$ cat src/rtl/pic_pkg.sv
// Shared codes for the PIC configuration master: word codes, OCW selector
// encodings, bus-cycle FSM states and the ICW sequencing helper.
package pic_pkg;

    localparam logic [2:0] WORD_ICW1 = 3'b000;
    localparam logic [2:0] WORD_ICW2 = 3'b001;
    localparam logic [2:0] WORD_ICW3 = 3'b010;
    localparam logic [2:0] WORD_ICW4 = 3'b011;
    localparam logic [2:0] WORD_OCW1 = 3'b100;
    localparam logic [2:0] WORD_OCW2 = 3'b101;
    localparam logic [2:0] WORD_OCW3 = 3'b110;
    localparam logic [2:0] WORD_READ = 3'b111;

    typedef enum logic [1:0] {
        OCW_SEL_OCW1 = 2'b00,
        OCW_SEL_OCW2 = 2'b01,
        OCW_SEL_OCW3 = 2'b10,
        OCW_SEL_BAD  = 2'b11
    } ocw_sel_e;

    localparam logic [2:0] ST_IDLE   = 3'd0;
    localparam logic [2:0] ST_SETUP  = 3'd1;
    localparam logic [2:0] ST_STROBE = 3'd2;
    localparam logic [2:0] ST_HOLD   = 3'd3;
    localparam logic [2:0] ST_RECOV  = 3'd4;

    // Returns {valid, code} of the ICW that follows cur; valid=0 ends the sequence.
    function automatic logic [3:0] next_icw(input logic [2:0] cur, input logic is_init,
                                            input logic sngl, input logic ic4);
        logic [3:0] res;
        res = 4'b0000;
        if (is_init) begin
            case (cur)
                WORD_ICW1: res = {1'b1, WORD_ICW2};
                WORD_ICW2: begin
                    if (!sngl)    res = {1'b1, WORD_ICW3};
                    else if (ic4) res = {1'b1, WORD_ICW4};
                    else          res = 4'b0000;
                end
                WORD_ICW3: begin
                    if (ic4) res = {1'b1, WORD_ICW4};
                    else     res = 4'b0000;
                end
                default:   res = 4'b0000;
            endcase
        end else begin
            res = 4'b0000;
        end
        return res;
    endfunction

endpackage

$ cat src/rtl/pic_cfg_master_if.sv
// PIC-side bus pins: active-low CS/RD/WR, address bit and split data bus.
interface pic_cfg_master_if;
    logic       cs;
    logic       rd;
    logic       wr;
    logic       a0;
    logic [7:0] d_out;
    logic       d_oe;
    logic [7:0] d_in;

    modport master (output cs, rd, wr, a0, d_out, d_oe, input d_in);
    modport slave  (input cs, rd, wr, a0, d_out, d_oe, output d_in);
endinterface

$ cat src/rtl/pic_bus_cycle.sv
// One-word SETUP/STROBE/HOLD/RECOV timing engine; a start on the last RECOV
// cycle chains the next word without passing through IDLE.
module pic_bus_cycle
    import pic_pkg::*;
#(
    parameter int unsigned SETUP_CYC  = 1,
    parameter int unsigned STROBE_CYC = 2,
    parameter int unsigned HOLD_CYC   = 1,
    parameter int unsigned RECOV_CYC  = 2
) (
    input  logic clk,
    input  logic rst,
    input  logic i_start,
    input  logic i_rw,
    output logic o_cs,
    output logic o_rd,
    output logic o_wr,
    output logic o_oe,
    output logic o_strb_last,
    output logic o_last
);

    localparam logic [7:0] L_SETUP  = 8'(SETUP_CYC - 1);
    localparam logic [7:0] L_STROBE = 8'(STROBE_CYC - 1);
    localparam logic [7:0] L_HOLD   = 8'(HOLD_CYC - 1);
    localparam logic [7:0] L_RECOV  = 8'(RECOV_CYC - 1);

    logic [2:0] r_state;
    logic [7:0] r_cnt;
    logic       r_rw;
    logic       r_cs, r_rd, r_wr, r_oe;
    logic [2:0] w_nstate;
    logic [7:0] w_ncnt;
    logic       w_nrw;
    logic       w_nact;

    // Next state and phase counter.
    always_comb begin
        w_nstate = r_state;
        w_ncnt   = r_cnt;
        w_nrw    = r_rw;
        case (r_state)
            ST_IDLE: begin
                w_ncnt = 8'd0;
                if (i_start) begin
                    w_nstate = ST_SETUP;
                    w_nrw    = i_rw;
                end else begin
                    w_nstate = ST_IDLE;
                end
            end
            ST_SETUP: begin
                if (r_cnt == L_SETUP) begin w_nstate = ST_STROBE; w_ncnt = 8'd0; end
                else                  begin w_ncnt = r_cnt + 8'd1; end
            end
            ST_STROBE: begin
                if (r_cnt == L_STROBE) begin w_nstate = ST_HOLD; w_ncnt = 8'd0; end
                else                   begin w_ncnt = r_cnt + 8'd1; end
            end
            ST_HOLD: begin
                if (r_cnt == L_HOLD) begin w_nstate = ST_RECOV; w_ncnt = 8'd0; end
                else                 begin w_ncnt = r_cnt + 8'd1; end
            end
            ST_RECOV: begin
                if (r_cnt == L_RECOV) begin
                    w_ncnt = 8'd0;
                    if (i_start) begin
                        w_nstate = ST_SETUP;
                        w_nrw    = i_rw;
                    end else begin
                        w_nstate = ST_IDLE;
                    end
                end else begin
                    w_ncnt = r_cnt + 8'd1;
                end
            end
            default: begin
                w_nstate = ST_IDLE;
                w_ncnt   = 8'd0;
            end
        endcase
        w_nact = (w_nstate == ST_SETUP) || (w_nstate == ST_STROBE) || (w_nstate == ST_HOLD);
    end

    // Status flags for the sequencer, decoded from the current phase.
    always_comb begin
        o_strb_last = (r_state == ST_STROBE) && (r_cnt == L_STROBE);
        o_last      = (r_state == ST_RECOV) && (r_cnt == L_RECOV);
    end

    // State register; bus pins are registered from the next state so they align with it.
    always_ff @(posedge clk) begin
        if (rst) begin
            r_state <= ST_IDLE;
            r_cnt   <= 8'd0;
            r_rw    <= 1'b0;
            r_cs    <= 1'b1;
            r_rd    <= 1'b1;
            r_wr    <= 1'b1;
            r_oe    <= 1'b0;
        end else begin
            r_state <= w_nstate;
            r_cnt   <= w_ncnt;
            r_rw    <= w_nrw;
            r_cs    <= !w_nact;
            r_rd    <= !((w_nstate == ST_STROBE) && w_nrw);
            r_wr    <= !((w_nstate == ST_STROBE) && !w_nrw);
            r_oe    <= w_nact && !w_nrw;
        end
    end

    assign o_cs = r_cs;
    assign o_rd = r_rd;
    assign o_wr = r_wr;
    assign o_oe = r_oe;

endmodule

$ cat src/rtl/pic_cfg_master.sv
// CPU-side initiator for an 8259A-style PIC: arbitrates init/OCW/read requests,
// sequences ICW1..ICW4 and formats each word for the bus-cycle engine.
module pic_cfg_master
    import pic_pkg::*;
#(
    parameter int unsigned SETUP_CYC  = 1,
    parameter int unsigned STROBE_CYC = 2,
    parameter int unsigned HOLD_CYC   = 1,
    parameter int unsigned RECOV_CYC  = 2
) (
    input  logic                    clk,
    input  logic                    rst,
    input  logic                    i_init_req,
    input  logic                    i_ocw_req,
    input  logic                    i_rd_req,
    input  logic                    i_cfg_ltim,
    input  logic                    i_cfg_sngl,
    input  logic                    i_cfg_ic4,
    input  logic [4:0]              i_cfg_vec,
    input  logic [7:0]              i_cfg_icw3,
    input  logic [4:0]              i_cfg_icw4,
    input  logic [1:0]              i_ocw_sel,
    input  logic [7:0]              i_ocw_data,
    input  logic                    i_rd_a0,
    output logic                    o_busy,
    output logic                    o_done,
    output logic                    o_err,
    output logic                    o_init_done,
    output logic [2:0]              o_cur_word,
    output logic [7:0]              o_rd_data,
    pic_cfg_master_if.master        bus
);

    logic       r_busy, r_done, r_err, r_init_done, r_is_init;
    logic [2:0] r_cur_word;
    logic [7:0] r_rd_data, r_dout;
    logic       r_a0;
    logic       r_ltim, r_sngl, r_ic4;
    logic [4:0] r_vec, r_icw4;
    logic [7:0] r_icw3;

    logic       w_idle, w_acc_init, w_acc_ocw, w_rej_ocw, w_acc_rd, w_drop;
    logic       w_cont, w_finish, w_start;
    logic [3:0] w_nxt;
    logic       w_last, w_strb_last;
    logic [2:0] w_code;
    logic       w_a0;
    logic [7:0] w_d;

    // Request arbitration (init > ocw > rd) and word chaining.
    always_comb begin
        w_idle     = !r_busy;
        w_acc_init = w_idle && i_init_req;
        w_acc_ocw  = w_idle && !i_init_req && i_ocw_req && r_init_done && (i_ocw_sel != OCW_SEL_BAD);
        w_rej_ocw  = w_idle && !i_init_req && i_ocw_req && (!r_init_done || (i_ocw_sel == OCW_SEL_BAD));
        w_acc_rd   = w_idle && !i_init_req && !i_ocw_req && i_rd_req;
        w_drop     = r_busy && (i_init_req || i_ocw_req || i_rd_req);
        w_nxt      = next_icw(r_cur_word, r_is_init, r_sngl, r_ic4);
        w_cont     = r_busy && w_last && w_nxt[3];
        w_finish   = r_busy && w_last && !w_nxt[3];
        w_start    = w_acc_init || w_acc_ocw || w_acc_rd || w_cont;
    end

    // Word formatting: the first init word uses live cfg inputs, later ones the latched copy.
    always_comb begin
        w_code = r_cur_word;
        w_a0   = r_a0;
        w_d    = r_dout;
        if (w_acc_init) begin
            w_code = WORD_ICW1;
            w_a0   = 1'b0;
            w_d    = {3'b000, 1'b1, i_cfg_ltim, 1'b0, i_cfg_sngl, i_cfg_ic4};
        end else if (w_acc_ocw) begin
            case (i_ocw_sel)
                OCW_SEL_OCW1: begin w_code = WORD_OCW1; w_a0 = 1'b1; w_d = i_ocw_data; end
                OCW_SEL_OCW2: begin w_code = WORD_OCW2; w_a0 = 1'b0; w_d = {i_ocw_data[7:5], 2'b00, i_ocw_data[2:0]}; end
                OCW_SEL_OCW3: begin w_code = WORD_OCW3; w_a0 = 1'b0; w_d = {i_ocw_data[7:5], 2'b01, i_ocw_data[2:0]}; end
                default:      begin w_code = r_cur_word; w_a0 = r_a0; w_d = r_dout; end
            endcase
        end else if (w_acc_rd) begin
            w_code = WORD_READ;
            w_a0   = i_rd_a0;
            w_d    = 8'h00;
        end else if (w_cont) begin
            case (w_nxt[2:0])
                WORD_ICW2: begin w_code = WORD_ICW2; w_a0 = 1'b1; w_d = {r_vec, 3'b000}; end
                WORD_ICW3: begin w_code = WORD_ICW3; w_a0 = 1'b1; w_d = r_icw3; end
                WORD_ICW4: begin w_code = WORD_ICW4; w_a0 = 1'b1; w_d = {3'b000, r_icw4}; end
                default:   begin w_code = r_cur_word; w_a0 = r_a0; w_d = r_dout; end
            endcase
        end else begin
            w_code = r_cur_word;
            w_a0   = r_a0;
            w_d    = r_dout;
        end
    end

    // Sequencer state, status pulses, latched configuration and read capture.
    always_ff @(posedge clk) begin
        if (rst) begin
            r_busy      <= 1'b0;
            r_done      <= 1'b0;
            r_err       <= 1'b0;
            r_init_done <= 1'b0;
            r_is_init   <= 1'b0;
            r_cur_word  <= 3'b000;
            r_rd_data   <= 8'h00;
            r_dout      <= 8'h00;
            r_a0        <= 1'b0;
            r_ltim      <= 1'b0;
            r_sngl      <= 1'b0;
            r_ic4       <= 1'b0;
            r_vec       <= 5'd0;
            r_icw3      <= 8'h00;
            r_icw4      <= 5'd0;
        end else begin
            r_done <= 1'b0;
            r_err  <= w_drop || w_rej_ocw;
            if (w_start) begin
                r_cur_word <= w_code;
                r_a0       <= w_a0;
                r_dout     <= w_d;
            end
            if (w_acc_init) begin
                r_ltim      <= i_cfg_ltim;
                r_sngl      <= i_cfg_sngl;
                r_ic4       <= i_cfg_ic4;
                r_vec       <= i_cfg_vec;
                r_icw3      <= i_cfg_icw3;
                r_icw4      <= i_cfg_icw4;
                r_init_done <= 1'b0;
                r_is_init   <= 1'b1;
                r_busy      <= 1'b1;
            end else if (w_acc_ocw || w_acc_rd) begin
                r_is_init <= 1'b0;
                r_busy    <= 1'b1;
            end else if (w_finish) begin
                r_busy <= 1'b0;
                r_done <= 1'b1;
                if (r_is_init) r_init_done <= 1'b1;
            end
            if (r_busy && w_strb_last && (r_cur_word == WORD_READ)) r_rd_data <= bus.d_in;
        end
    end

    pic_bus_cycle #(
        .SETUP_CYC (SETUP_CYC),
        .STROBE_CYC(STROBE_CYC),
        .HOLD_CYC  (HOLD_CYC),
        .RECOV_CYC (RECOV_CYC)
    ) u_cycle (
        .clk        (clk),
        .rst        (rst),
        .i_start    (w_start),
        .i_rw       (w_acc_rd),
        .o_cs       (bus.cs),
        .o_rd       (bus.rd),
        .o_wr       (bus.wr),
        .o_oe       (bus.d_oe),
        .o_strb_last(w_strb_last),
        .o_last     (w_last)
    );

    assign bus.a0      = r_a0;
    assign bus.d_out   = r_dout;
    assign o_busy      = r_busy;
    assign o_done      = r_done;
    assign o_err       = r_err;
    assign o_init_done = r_init_done;
    assign o_cur_word  = r_cur_word;
    assign o_rd_data   = r_rd_data;

endmodule
$ cat src/flat_wrapper.sv
// flat-port wrapper written by rule: the top's interface ports become plain ports
module pic_cfg_master_flat import pic_pkg::*;
#(
    parameter int unsigned SETUP_CYC  = 1,
    parameter int unsigned STROBE_CYC = 2,
    parameter int unsigned HOLD_CYC   = 1,
    parameter int unsigned RECOV_CYC  = 2
)
  (clk, rst, i_init_req, i_ocw_req, i_rd_req, i_cfg_ltim, i_cfg_sngl, i_cfg_ic4, i_cfg_vec, i_cfg_icw3, i_cfg_icw4, i_ocw_sel, i_ocw_data, i_rd_a0, o_busy, o_done, o_err, o_init_done, o_cur_word, o_rd_data, bus_cs, bus_rd, bus_wr, bus_a0, bus_d_out, bus_d_oe, bus_d_in);
  pic_cfg_master_if bus_i ();
  input  logic clk;
  input  logic rst;
  input  logic i_init_req;
  input  logic i_ocw_req;
  input  logic i_rd_req;
  input  logic i_cfg_ltim;
  input  logic i_cfg_sngl;
  input  logic i_cfg_ic4;
  input  logic [4:0] i_cfg_vec;
  input  logic [7:0] i_cfg_icw3;
  input  logic [4:0] i_cfg_icw4;
  input  logic [1:0] i_ocw_sel;
  input  logic [7:0] i_ocw_data;
  input  logic i_rd_a0;
  output logic o_busy;
  output logic o_done;
  output logic o_err;
  output logic o_init_done;
  output logic [2:0] o_cur_word;
  output logic [7:0] o_rd_data;
  output wire logic [$bits(bus_i.cs)-1:0] bus_cs;
  output wire logic [$bits(bus_i.rd)-1:0] bus_rd;
  output wire logic [$bits(bus_i.wr)-1:0] bus_wr;
  output wire logic [$bits(bus_i.a0)-1:0] bus_a0;
  output wire logic [$bits(bus_i.d_out)-1:0] bus_d_out;
  output wire logic [$bits(bus_i.d_oe)-1:0] bus_d_oe;
  input wire logic [$bits(bus_i.d_in)-1:0] bus_d_in;
  assign bus_cs = bus_i.cs;
  assign bus_rd = bus_i.rd;
  assign bus_wr = bus_i.wr;
  assign bus_a0 = bus_i.a0;
  assign bus_d_out = bus_i.d_out;
  assign bus_d_oe = bus_i.d_oe;
  assign bus_i.d_in = bus_d_in;
  pic_cfg_master #(.SETUP_CYC(SETUP_CYC), .STROBE_CYC(STROBE_CYC), .HOLD_CYC(HOLD_CYC), .RECOV_CYC(RECOV_CYC)) u_core (.clk(clk), .rst(rst), .i_init_req(i_init_req), .i_ocw_req(i_ocw_req), .i_rd_req(i_rd_req), .i_cfg_ltim(i_cfg_ltim), .i_cfg_sngl(i_cfg_sngl), .i_cfg_ic4(i_cfg_ic4), .i_cfg_vec(i_cfg_vec), .i_cfg_icw3(i_cfg_icw3), .i_cfg_icw4(i_cfg_icw4), .i_ocw_sel(i_ocw_sel), .i_ocw_data(i_ocw_data), .i_rd_a0(i_rd_a0), .o_busy(o_busy), .o_done(o_done), .o_err(o_err), .o_init_done(o_init_done), .o_cur_word(o_cur_word), .o_rd_data(o_rd_data), .bus(bus_i));
endmodule
$ cat config.mk
export PLATFORM = ihp-sg13g2
export DESIGN_NAME = pic_cfg_master_flat
export DESIGN_NICKNAME = d
export VERILOG_FILES = /design/src/rtl/pic_pkg.sv /design/src/rtl/pic_cfg_master_if.sv /design/src/rtl/pic_bus_cycle.sv /design/src/rtl/pic_cfg_master.sv /design/src/flat_wrapper.sv
export SDC_FILE = /design/constraint.sdc
export NUM_CORES = 1
export LEC_CHECK = 0
export BUFFER_PORTS_ARGS = -buffer_cell sg13g2_buf_2
export CAP_MARGIN = 25
export CORE_UTILIZATION = 59
export CTS_CLUSTER_SIZE = 8
export DETAILED_ROUTE_END_ITERATION = 12
export GPL_TIMING_DRIVEN = 0
export PLACE_DENSITY_LB_ADDON = 0.15
export SYNTH_ARGS = -nofsm -noshare
export SYNTH_HDL_FRONTEND = slang
export SYNTH_SLANG_ARGS = --single-unit
$ cat constraint.sdc
create_clock -name clk -period 4.1 [get_ports clk]
set_clock_uncertainty 0.05 [all_clocks]
set_input_delay 0.82 -clock clk [delete_from_list [all_inputs] [get_ports clk]]
set_output_delay 0.82 -clock clk [all_outputs]
set_load 0.01 [all_outputs]
==> flow_summary.toml, run 1 <==
[status]
outcome = "complete, but fails checks"
violations = "fanout limit"

[global_routing]
grt_pass1_vias = 3037
grt_max_degree = 17
gr-usage-all-layers = 0.09991
grt.overflow.total = 0
antenna_found_initial = 0
grt_pass1_wl_mm = 19.48

[floorplan]
taps = 0
fp-row-count = 25
initial_core_util = 0.6165
coreArea_um2 = 9253
die_h_um = 133.3
die_area_um2 = 17780
die_w_um = 133.3
num_io_pins = 73

[timing]
whs_ps = 245.2
fin_crit_sh = 0.4680
slew_headroom = 0.8381
worst_pin_slew_ps = 405.9
grt_setup_unrepaired = "no"
drv_slew = 0
clock.fmax_mhz = 521.2
finalSetupTns_ps = 0
drv_fanout = 1
min_period_ps = 1919
final-hold-violation-count = 0
setup-violations-final = 0

[worst_setup_path]
critPathBufInv = 2
cp.required_ps = 4260
critPathLaunchType = "input port"
arrival_ps = 2080
crit_top_cell = "a221oi_1"
crit_type = "in -> reg"
worstPathMaxFanout = 8
worst_path_dominant_cell_family = "compound AO/OA/AOI/OAI gates"
max_stage_delay_ps = 320
crit_slowest_cell = "a221oi_1"
path_cells = "buf_2 -> nand2_1 -> and4_1 -> buf_1 -> a221oi_1 -> a221oi_1 -> nor4_1 -> a21o_1"
end_kind = "register"

[clock_tree]
ctsResizeCount = 0
cts.sinks = 61
clock_latency_ps = 330
root_buffer = "buf_4"
post-cts-setup-buffer-count = 0
htree_levels = 4
cts_buffers = 17
cts_hold_buf = 0
clk_path_buf_depth = 2
cts_tree = "done"
path_clk_slew_ps = 30

[detailed_routing]
avgViaCountPerCell = 5.634
drc = 0
wl_metal4_um = 541
wl_per_cell_um = 23.58
highest-signal-layer = "Metal4"
ant_nets = 0
wl_metal2_mm = 6.982
dr.pass1.iters = 4
first_iter_violations = 222
wl_metal3_mm = 4.833
wl_mm = 12.36
vias = 2952

[synth]
synth_cells = 356
synthDistinctLibCells = 34
avgSynthCellArea_um2 = 16.02
yosys_warnings = 1
synth.yosys.seq_area_share = 0.5239
syn-cell-area_um2 = 5704
synth_seq_cells = 61

[run]
maxCapViolations = 0

[power_and_ir_drop]
p_leak_nw = 161.8
peakVddDrop_mv = 1.965
power_density_nw_per_um2 = 196.7

[cells_and_area]
final_nets = 568
area_growth_pct = 28.24
design_area_um2 = 7316
n_antenna_cell = 0
drive_gt1_frac = 0.1966
final_cell_mix = "buf_2 (72), nand2_1 (65), dfrbpq_1 (61), tiehi (61), a21oi_1 (52)"
final_common_cell = "buf_2"

[placement]
dpl_cell_area_um2 = 6907
gp_congestion = 0.5179
port_buffers = 71
post-dp-hpwl_mm = 9.721

[hold_path]
holdCritPathClass = "reg -> reg"
flip-flops by register name, summed over array words and instances (netlist names):
name and count:
u_core.bus.d_out 8, u_core.o_rd_data 8, u_core.r_icw3 8, u_core.u_cycle.r_cnt 8
u_core.r_icw4 5, u_core.r_vec 5, u_core.o_cur_word 3, u_core.u_cycle.r_state 3
u_core.bus.a0 1, u_core.o_busy 1, u_core.o_done 1, u_core.o_err 1
u_core.o_init_done 1, u_core.r_ic4 1, u_core.r_is_init 1, u_core.r_sngl 1
u_core.u_cycle.o_cs 1, u_core.u_cycle.o_oe 1, u_core.u_cycle.o_rd 1, u_core.u_cycle.o_wr 1
u_core.u_cycle.r_rw 1
cell families after synthesis:
group / count (synthesis) / synth area share
AOI/OAI and AO/OA: 84 / 0.1450
xor gates and xnor gates: 7 / 0.01781
buffers and inverters: 31 / 0.04803
other: 1 / 0.001272
DFF: 61 / 0.5239
and+or+nand+nor: 171 / 0.2605
muxes: 1 / 0.003499
cell usage after synthesis (all sizes together):
cell type  number  area, um^2
nand2          66       482.6
dfrbpq         61        2988
a21oi          52       471.7
nor2           35       264.9
buf            18       203.2
o21ai          15       136.1
inv            13       70.76
nor2b          13       117.9
and2           11       99.79
nand2b          8       78.02
nor4            8       108.9
a221oi          7       101.6
nor3            7       63.50
a21o            5       63.50
a22oi           5       54.24
nand3           5       45.36
xor2            5       72.58
and3            4       50.80
and4            3       43.55
nand3b          3       38.10
nand4           3       32.66
or2             2       18.14
or4             2       29.03
xnor2           2       29.03
mux2            1       19.96
or3             1       12.70
tiehi           1       7.258
cell type report:
class                      count  area [um^2]
clock inverter                 3        16.33
timing repair buffer          88        767.5
buffer                        18        203.2
multi-input combinational    263         2435
sequential                    61         2988
tie                           61        442.7
clock buffer                  17        391.9
inverter                      13        70.76
fill                         414         1938
where the power goes:
group          internal [mW]  switching [mW]  total (mW)
registers              0.841          0.0125       0.853
logic                 0.0500          0.0760       0.126
clock network          0.295           0.164       0.460
worst reg2reg max path, delay by kind of cell, from the launching register on:
kind                   cells  stage delay [ps]
DFF                        1              200
and+or+nand+nor            3              420
buffers and inverters      3              420
AOI/OAI and AO/OA          3              600
metrics by stage:
step	power, mW	setup WS [ps]	std cells	util
6_report	1.439	2181	524	0.7906
3_5_place_dp	0.9834	1898	504	0.7465
3_3_place_gp	0.9730	1892	487	0.7331
5_1_grt	1.491	2099	524	0.7906
2_1_floorplan	0.9294	2308	416	-
4_1_cts	1.444	2242	524	0.7906
layer usage:
layer,vias to the layer above,GRT usage
Metal4,0,0.002913
Metal5,-,0
Metal2,1322,0.2749
Metal1,1547,-
Metal3,83,0.1391
path summary, 6_finish.rpt:
check | start | cells past startpoint | slack [ps] | to
worst max-delay path | i_ocw_sel[1] | 8 | 2180 | u_core.bus.d_out[6]$_SDFFE_PP0P_
worst max register to register | u_core.o_busy$_SDFFE_PP0P_ | 9 | 2290 | u_core.bus.d_out[6]$_SDFFE_PP0P_
worst min register to register | u_core.bus.a0$_SDFFE_PP0P_ | 2 | 250 | u_core.bus.a0$_SDFFE_PP0P_
worst min-delay path | u_core.bus.a0$_SDFFE_PP0P_ | 2 | 250 | u_core.bus.a0$_SDFFE_PP0P_
(Power assumes the default switching activity.)
==> run 2, diff against run 1 <==
--- a/config.mk
+++ b/config.mk
@@ -7,7 +7,7 @@
 export LEC_CHECK = 0
 export BUFFER_PORTS_ARGS = -buffer_cell sg13g2_buf_2
 export CAP_MARGIN = 25
-export CORE_UTILIZATION = 59
+export CORE_UTILIZATION = 55
 export CTS_CLUSTER_SIZE = 8
 export DETAILED_ROUTE_END_ITERATION = 12
 export GPL_TIMING_DRIVEN = 0
==> constraint.sdc (replaced) <==
create_clock -name clk -period 1.9 [get_ports clk]
set_clock_uncertainty 0.05 [all_clocks]
set_input_delay 0.38 -clock clk [delete_from_list [all_inputs] [get_ports clk]]
set_output_delay 0.38 -clock clk [all_outputs]
set_load 0.01 [all_outputs]
==> flow_summary.toml, run 2 (synthesized netlist as in run 1, its figures left out) <==
[status]
outcome = "complete, but fails checks"
violations = "fanout limit"

[worst_setup_path]
worstPathMaxFanout = 8
r2r_cells = 9
critPathLaunchType = "register"
max_stage_delay_ps = 290
critPathBufInv = 3
arrival_ps = 1850
cp.required_ps = 2050
r2r_setup_slack_ps = 190
r2r-start = "u_core.o_busy$_SDFFE_PP0P_"
end_kind = "register"
worst_path_dominant_cell_family = "simple AND/OR/NAND/NOR gates"
r2r_end = "u_core.o_cur_word[0]$_SDFFE_PP0P_"
crit_slowest_cell = "nand4_1"
path_cells = "buf_8 -> buf_1 -> nor2_2 -> nand4_1 -> nand2_2 -> nor2_2 -> buf_1 -> or4_1 -> a21oi_1"
crit_type = "reg -> reg"

[global_routing]
grt_pass1_vias = 2948
gr-usage-all-layers = 0.08943
antenna_found_initial = 0
grt_pass1_wl_mm = 18.84
grt_max_degree = 17
grt.overflow.total = 0

[cells_and_area]
n_antenna_cell = 0
final_nets = 573
design_area_um2 = 7376
area_growth_pct = 29.29
final_cell_mix = "buf_2 (73), nand2_1 (65), dfrbpq_1 (61), tiehi (61), a21oi_1 (52)"
final_common_cell = "buf_2"
drive_gt1_frac = 0.2004

[clock_tree]
cts_tree = "done"
root_buffer = "buf_4"
cts_hold_buf = 0
clk_path_buf_depth = 2
clock_latency_ps = 330
cts.sinks = 61
htree_levels = 4
path_clk_slew_ps = 30
cts_buffers = 17

[timing]
slew_headroom = 0.8648
min_period_ps = 1705
clock.fmax_mhz = 586.4
final-hold-violation-count = 0
finalSetupTns_ps = 0
setup-violations-final = 0
drv_slew = 0
drv_fanout = 1
grt_setup_unrepaired = "no"
fin_crit_sh = 0.8976
worst_pin_slew_ps = 339.0

[detailed_routing]
wl_mm = 11.98
vias = 2904
first_iter_violations = 232
dr.pass1.iters = 4
wl_per_cell_um = 22.64
ant_nets = 0
drc = 0
avgViaCountPerCell = 5.490

[power_and_ir_drop]
peakVddDrop_mv = 14.38
p_leak_nw = 201.0
power_density_nw_per_um2 = 419.8

[hold_path]
hold_end = "u_core.r_vec[2]$_SDFFE_PP0P_"
holdCritPathClass = "in -> reg"
hold_depth = 3
hold_start = "i_cfg_vec[2]"

[run]
maxCapViolations = 0

[placement]
port_buffers = 71
post-dp-hpwl_mm = 9.579
gp_congestion = 0.5287
dpl_cell_area_um2 = 6907

[floorplan]
die_w_um = 136.8
die_area_um2 = 18730
taps = 0
coreArea_um2 = 9954
fp-row-count = 26
initial_core_util = 0.5731
die_h_um = 136.8
num_io_pins = 73
-- run 2: how the worst max path moves through the flow --
stage,from,end,cells past startpoint
floorplan,i_init_req,u_core.bus.d_out[5]$_SDFFE_PP0P_,7
global placement,i_ocw_sel[1],u_core.bus.d_out[7]$_SDFFE_PP0P_,8
detailed placement,i_ocw_sel[1],u_core.bus.d_out[7]$_SDFFE_PP0P_,8
CTS,u_core.o_busy$_SDFFE_PP0P_,u_core.bus.d_out[7]$_SDFFE_PP0P_,9
global route,u_core.o_busy$_SDFFE_PP0P_,u_core.o_cur_word[0]$_SDFFE_PP0P_,9
finish,u_core.o_busy$_SDFFE_PP0P_,u_core.o_cur_word[0]$_SDFFE_PP0P_,9
-- run 2: tightest hold or removal path: stages --
cell	delay [ps]
buf_2	60
nand2_1	30
a21oi_1	50
-- run 2: final cells by class --
| type | instances | area [um^2] |
|---|---|---|
| buffer | 18 | 203.2 |
| clock buffer | 17 | 391.9 |
| clock inverter | 3 | 16.33 |
| fill | 474 | 2578 |
| inverter | 13 | 70.76 |
| multi-input combinational | 263 | 2457 |
| sequential | 61 | 2988 |
| tie | 61 | 442.7 |
| timing repair buffer | 93 | 805.6 |
-- run 2: repair_timing --
| item | 4_1_cts | 5_1_grt |
|---|---|---|
| resized for setup | 0 | 2 |
| setup buffers | 0 | 5 |
| hold endpoints to repair | 0 | 0 |
| setup endpoints to repair | 0 | 3 |
-- run 2: power breakdown --
part	total (mW)	internal [mW]	switching, mW
sequential	1.84	1.81	0.0261
clock	0.985	0.637	0.348
combinational	0.271	0.109	0.162
total	3.10	2.56	0.536
-- run 2: layer usage --
layer / part of all wire / track usage / wire (um) / vias to the layer above
Metal2: 0.55 / 0.2425 / 6566 / 1280
Metal1: - / - / - / 1549
Metal4: 0.048 / 0.002213 / 576 / 2
Metal5: 0.0028 / 0 / 33 / -
Metal3: 0.40 / 0.1281 / 4802 / 73
-- run 2: metrics by stage --
stage | instances | setup slack [ps] | total power [mW] | hold slack [ps] | utilization
after floorplan | 416 | 548.2 | 2.005 | 226.1 | -
after global placement | 487 | 117.9 | 2.100 | 236.8 | 0.6816
after detailed placement | 504 | 101.8 | 2.121 | 239.4 | 0.6939
after CTS | 524 | 76.93 | 3.114 | 158.7 | 0.7350
final | 529 | 194.6 | 3.096 | 175.0 | 0.7410
after global routing | 529 | 21.10 | 3.213 | 154.5 | 0.7410
==> run 3, diff against run 2 <==
--- a/config.mk
+++ b/config.mk
@@ -7,7 +7,9 @@
 export LEC_CHECK = 0
 export BUFFER_PORTS_ARGS = -buffer_cell sg13g2_buf_2
 export CAP_MARGIN = 25
-export CORE_UTILIZATION = 55
+export CELL_PAD_IN_SITES_DETAIL_PLACEMENT = 0
+export CELL_PAD_IN_SITES_GLOBAL_PLACEMENT = 1
+export CORE_UTILIZATION = 43
 export CTS_CLUSTER_SIZE = 8
 export DETAILED_ROUTE_END_ITERATION = 12
 export GPL_TIMING_DRIVEN = 0
==> flow_summary.toml, run 3 (synthesized netlist as in run 1, its figures left out) <==
[cells_and_area]
n_antenna_cell = 0
fin_util = 0.5661
final_nets = 574
fillers = 765
final_common_cell = "buf_2"
drive_gt1_frac = 0.2000
area_growth_pct = 29.10
final-seq-area_um2 = 2988
final_cell_mix = "buf_2 (75), nand2_1 (65), dfrbpq_1 (61), tiehi (61), a21oi_1 (52)"
multiInputGateArea_um2 = 2435

[clock_tree]
path_clk_slew_ps = 30
root_buffer = "buf_4"
clk_path_buf_depth = 2
cts_hold_buf = 0
cts.sinks = 61
cts_tree = "done"
ctsResizeCount = 0
cts_buffers = 17
clock_latency_ps = 330
htree_levels = 4

[placement]
gp_congestion = 0.5112
post-dp-hpwl_mm = 9.550
port_buffers = 71
pre_cts_slack_ps = 98.92

[floorplan]
die_area_um2 = 22550
initial_core_util = 0.4385
num_io_pins = 73
die_w_um = 150.2
taps = 0
die_h_um = 150.2
fp-row-count = 30
coreArea_um2 = 13010

[detailed_routing]
dr.pass1.iters = 5
drc = 0
ant_nets = 0
first_iter_violations = 105
vias = 2813
wl_per_cell_um = 22.67
wl_mm = 12.02
avgViaCountPerCell = 5.308

[hold_path]
holdCritPathClass = "in -> reg"

[timing]
grt_setup_unrepaired = "no"
fin_crit_sh = 0.8954
finalSetupTns_ps = 0
setup-violations-final = 0
final-hold-violation-count = 0
finalWorstSetupSlack_ps = 198.7
clock.fmax_mhz = 587.8
min_period_ps = 1701
slew_headroom = 0.8620
drv_fanout = 1
worst_pin_slew_ps = 346.0
drv_slew = 0

[global_routing]
grt_max_degree = 17
grt_pass1_vias = 2936
grt.overflow.total = 0
antenna_found_initial = 0
grt_pass1_wl_mm = 18.87
gr-usage-all-layers = 0.07586

[power_and_ir_drop]
clkPwrFrac = 0.322
p_leak_nw = 381.8
seq_power_share = 0.592
comb_power_share = 0.086
peakVddDrop_mv = 3.967
p_total_mw = 3.108
switching_share = 0.1763
p_sw_mw = 0.5480
p_int_mw = 2.560
power_density_nw_per_um2 = 422.0

[status]
violations = "fanout limit"
outcome = "complete, but fails checks"

[worst_setup_path]
end_kind = "register"
cp.required_ps = 2050
arrival_ps = 1860
crit_type = "reg -> reg"
worstPathMaxFanout = 8
critPathLaunchType = "register"

[run]
maxCapViolations = 0
## run 3: routing by layer
metal / global-route usage / vias up / wire length (um)
Metal2: 0.1962 / 1221 / 6718
Metal4: 0 / 2 / 237
Metal5: 0 / - / 2
Metal1: - / 1551 / -
Metal3: 0.1162 / 39 / 5057
## run 3: through the flow
| stage | area (um^2) | hold slack, ps | std cells |
|---|---|---|---|
| 6_report | 7365 | 168.7 | 530 |
| 5_1_grt | 7365 | 122.1 | 530 |
| 4_1_cts | 7316 | 155.6 | 524 |
| 3_5_place_dp | 6907 | 243.9 | 504 |
| 3_3_place_gp | 6784 | 237.7 | 487 |
| 2_1_floorplan | 6140 | 226.1 | 416 |
## run 3: worst max-delay path: stages (launching register included)
cell	delay [ps]
dfrbpq_1	180
buf_1	150
nor2b_1	210
and3_1	170
and4_1	200
buf_8	100
nor2_2	40
buf_1	150
nor4_1	210
or2_1	120
## run 3: worst paths after layout
check	from	endpoint	slack (ps)	cells after the start
hold / removal	i_cfg_icw3[6]	u_core.r_icw3[6]$_SDFFE_PP0P_	170	3
hold reg to reg	u_core.r_icw3[3]$_SDFFE_PP0P_	u_core.r_icw3[3]$_SDFFE_PP0P_	250	2
setup reg to reg	u_core.u_cycle.r_cnt[0]$_SDFF_PP0_	u_core.bus.d_out[2]$_SDFFE_PP0P_	200	9
setup / recovery	u_core.u_cycle.r_cnt[0]$_SDFF_PP0_	u_core.bus.d_out[2]$_SDFFE_PP0P_	200	9
## run 3: what timing repair did
action / 4_1_cts / 5_1_grt
endpoints found under the setup margin: 0 / 7
hold endpoints to repair: 0 / 0
setup buffers: 0 / 6
## run 3: area by class of cell
cell class	count	area share
clock inverter	3	0.002217
buffer	18	0.02759
inverter	13	0.009608
sequential	61	0.4058
clock buffer	17	0.05322
tie	61	0.06011
multi-input combinational	263	0.3306
timing repair buffer	94	0.1109
## run 3: power groups by stage
| stage | Sequential (mW) | Combinational [mW] | Clock (mW) |
|---|---|---|---|
| floorplan | 1.86 | 0.147 | 0 |
| detailed placement | 1.86 | 0.265 | 0 |
| finish | 1.84 | 0.267 | 1.00 |
| CTS | 1.84 | 0.266 | 1.03 |
| global route | 1.85 | 0.303 | 1.09 |
| global placement | 1.86 | 0.248 | 0 |
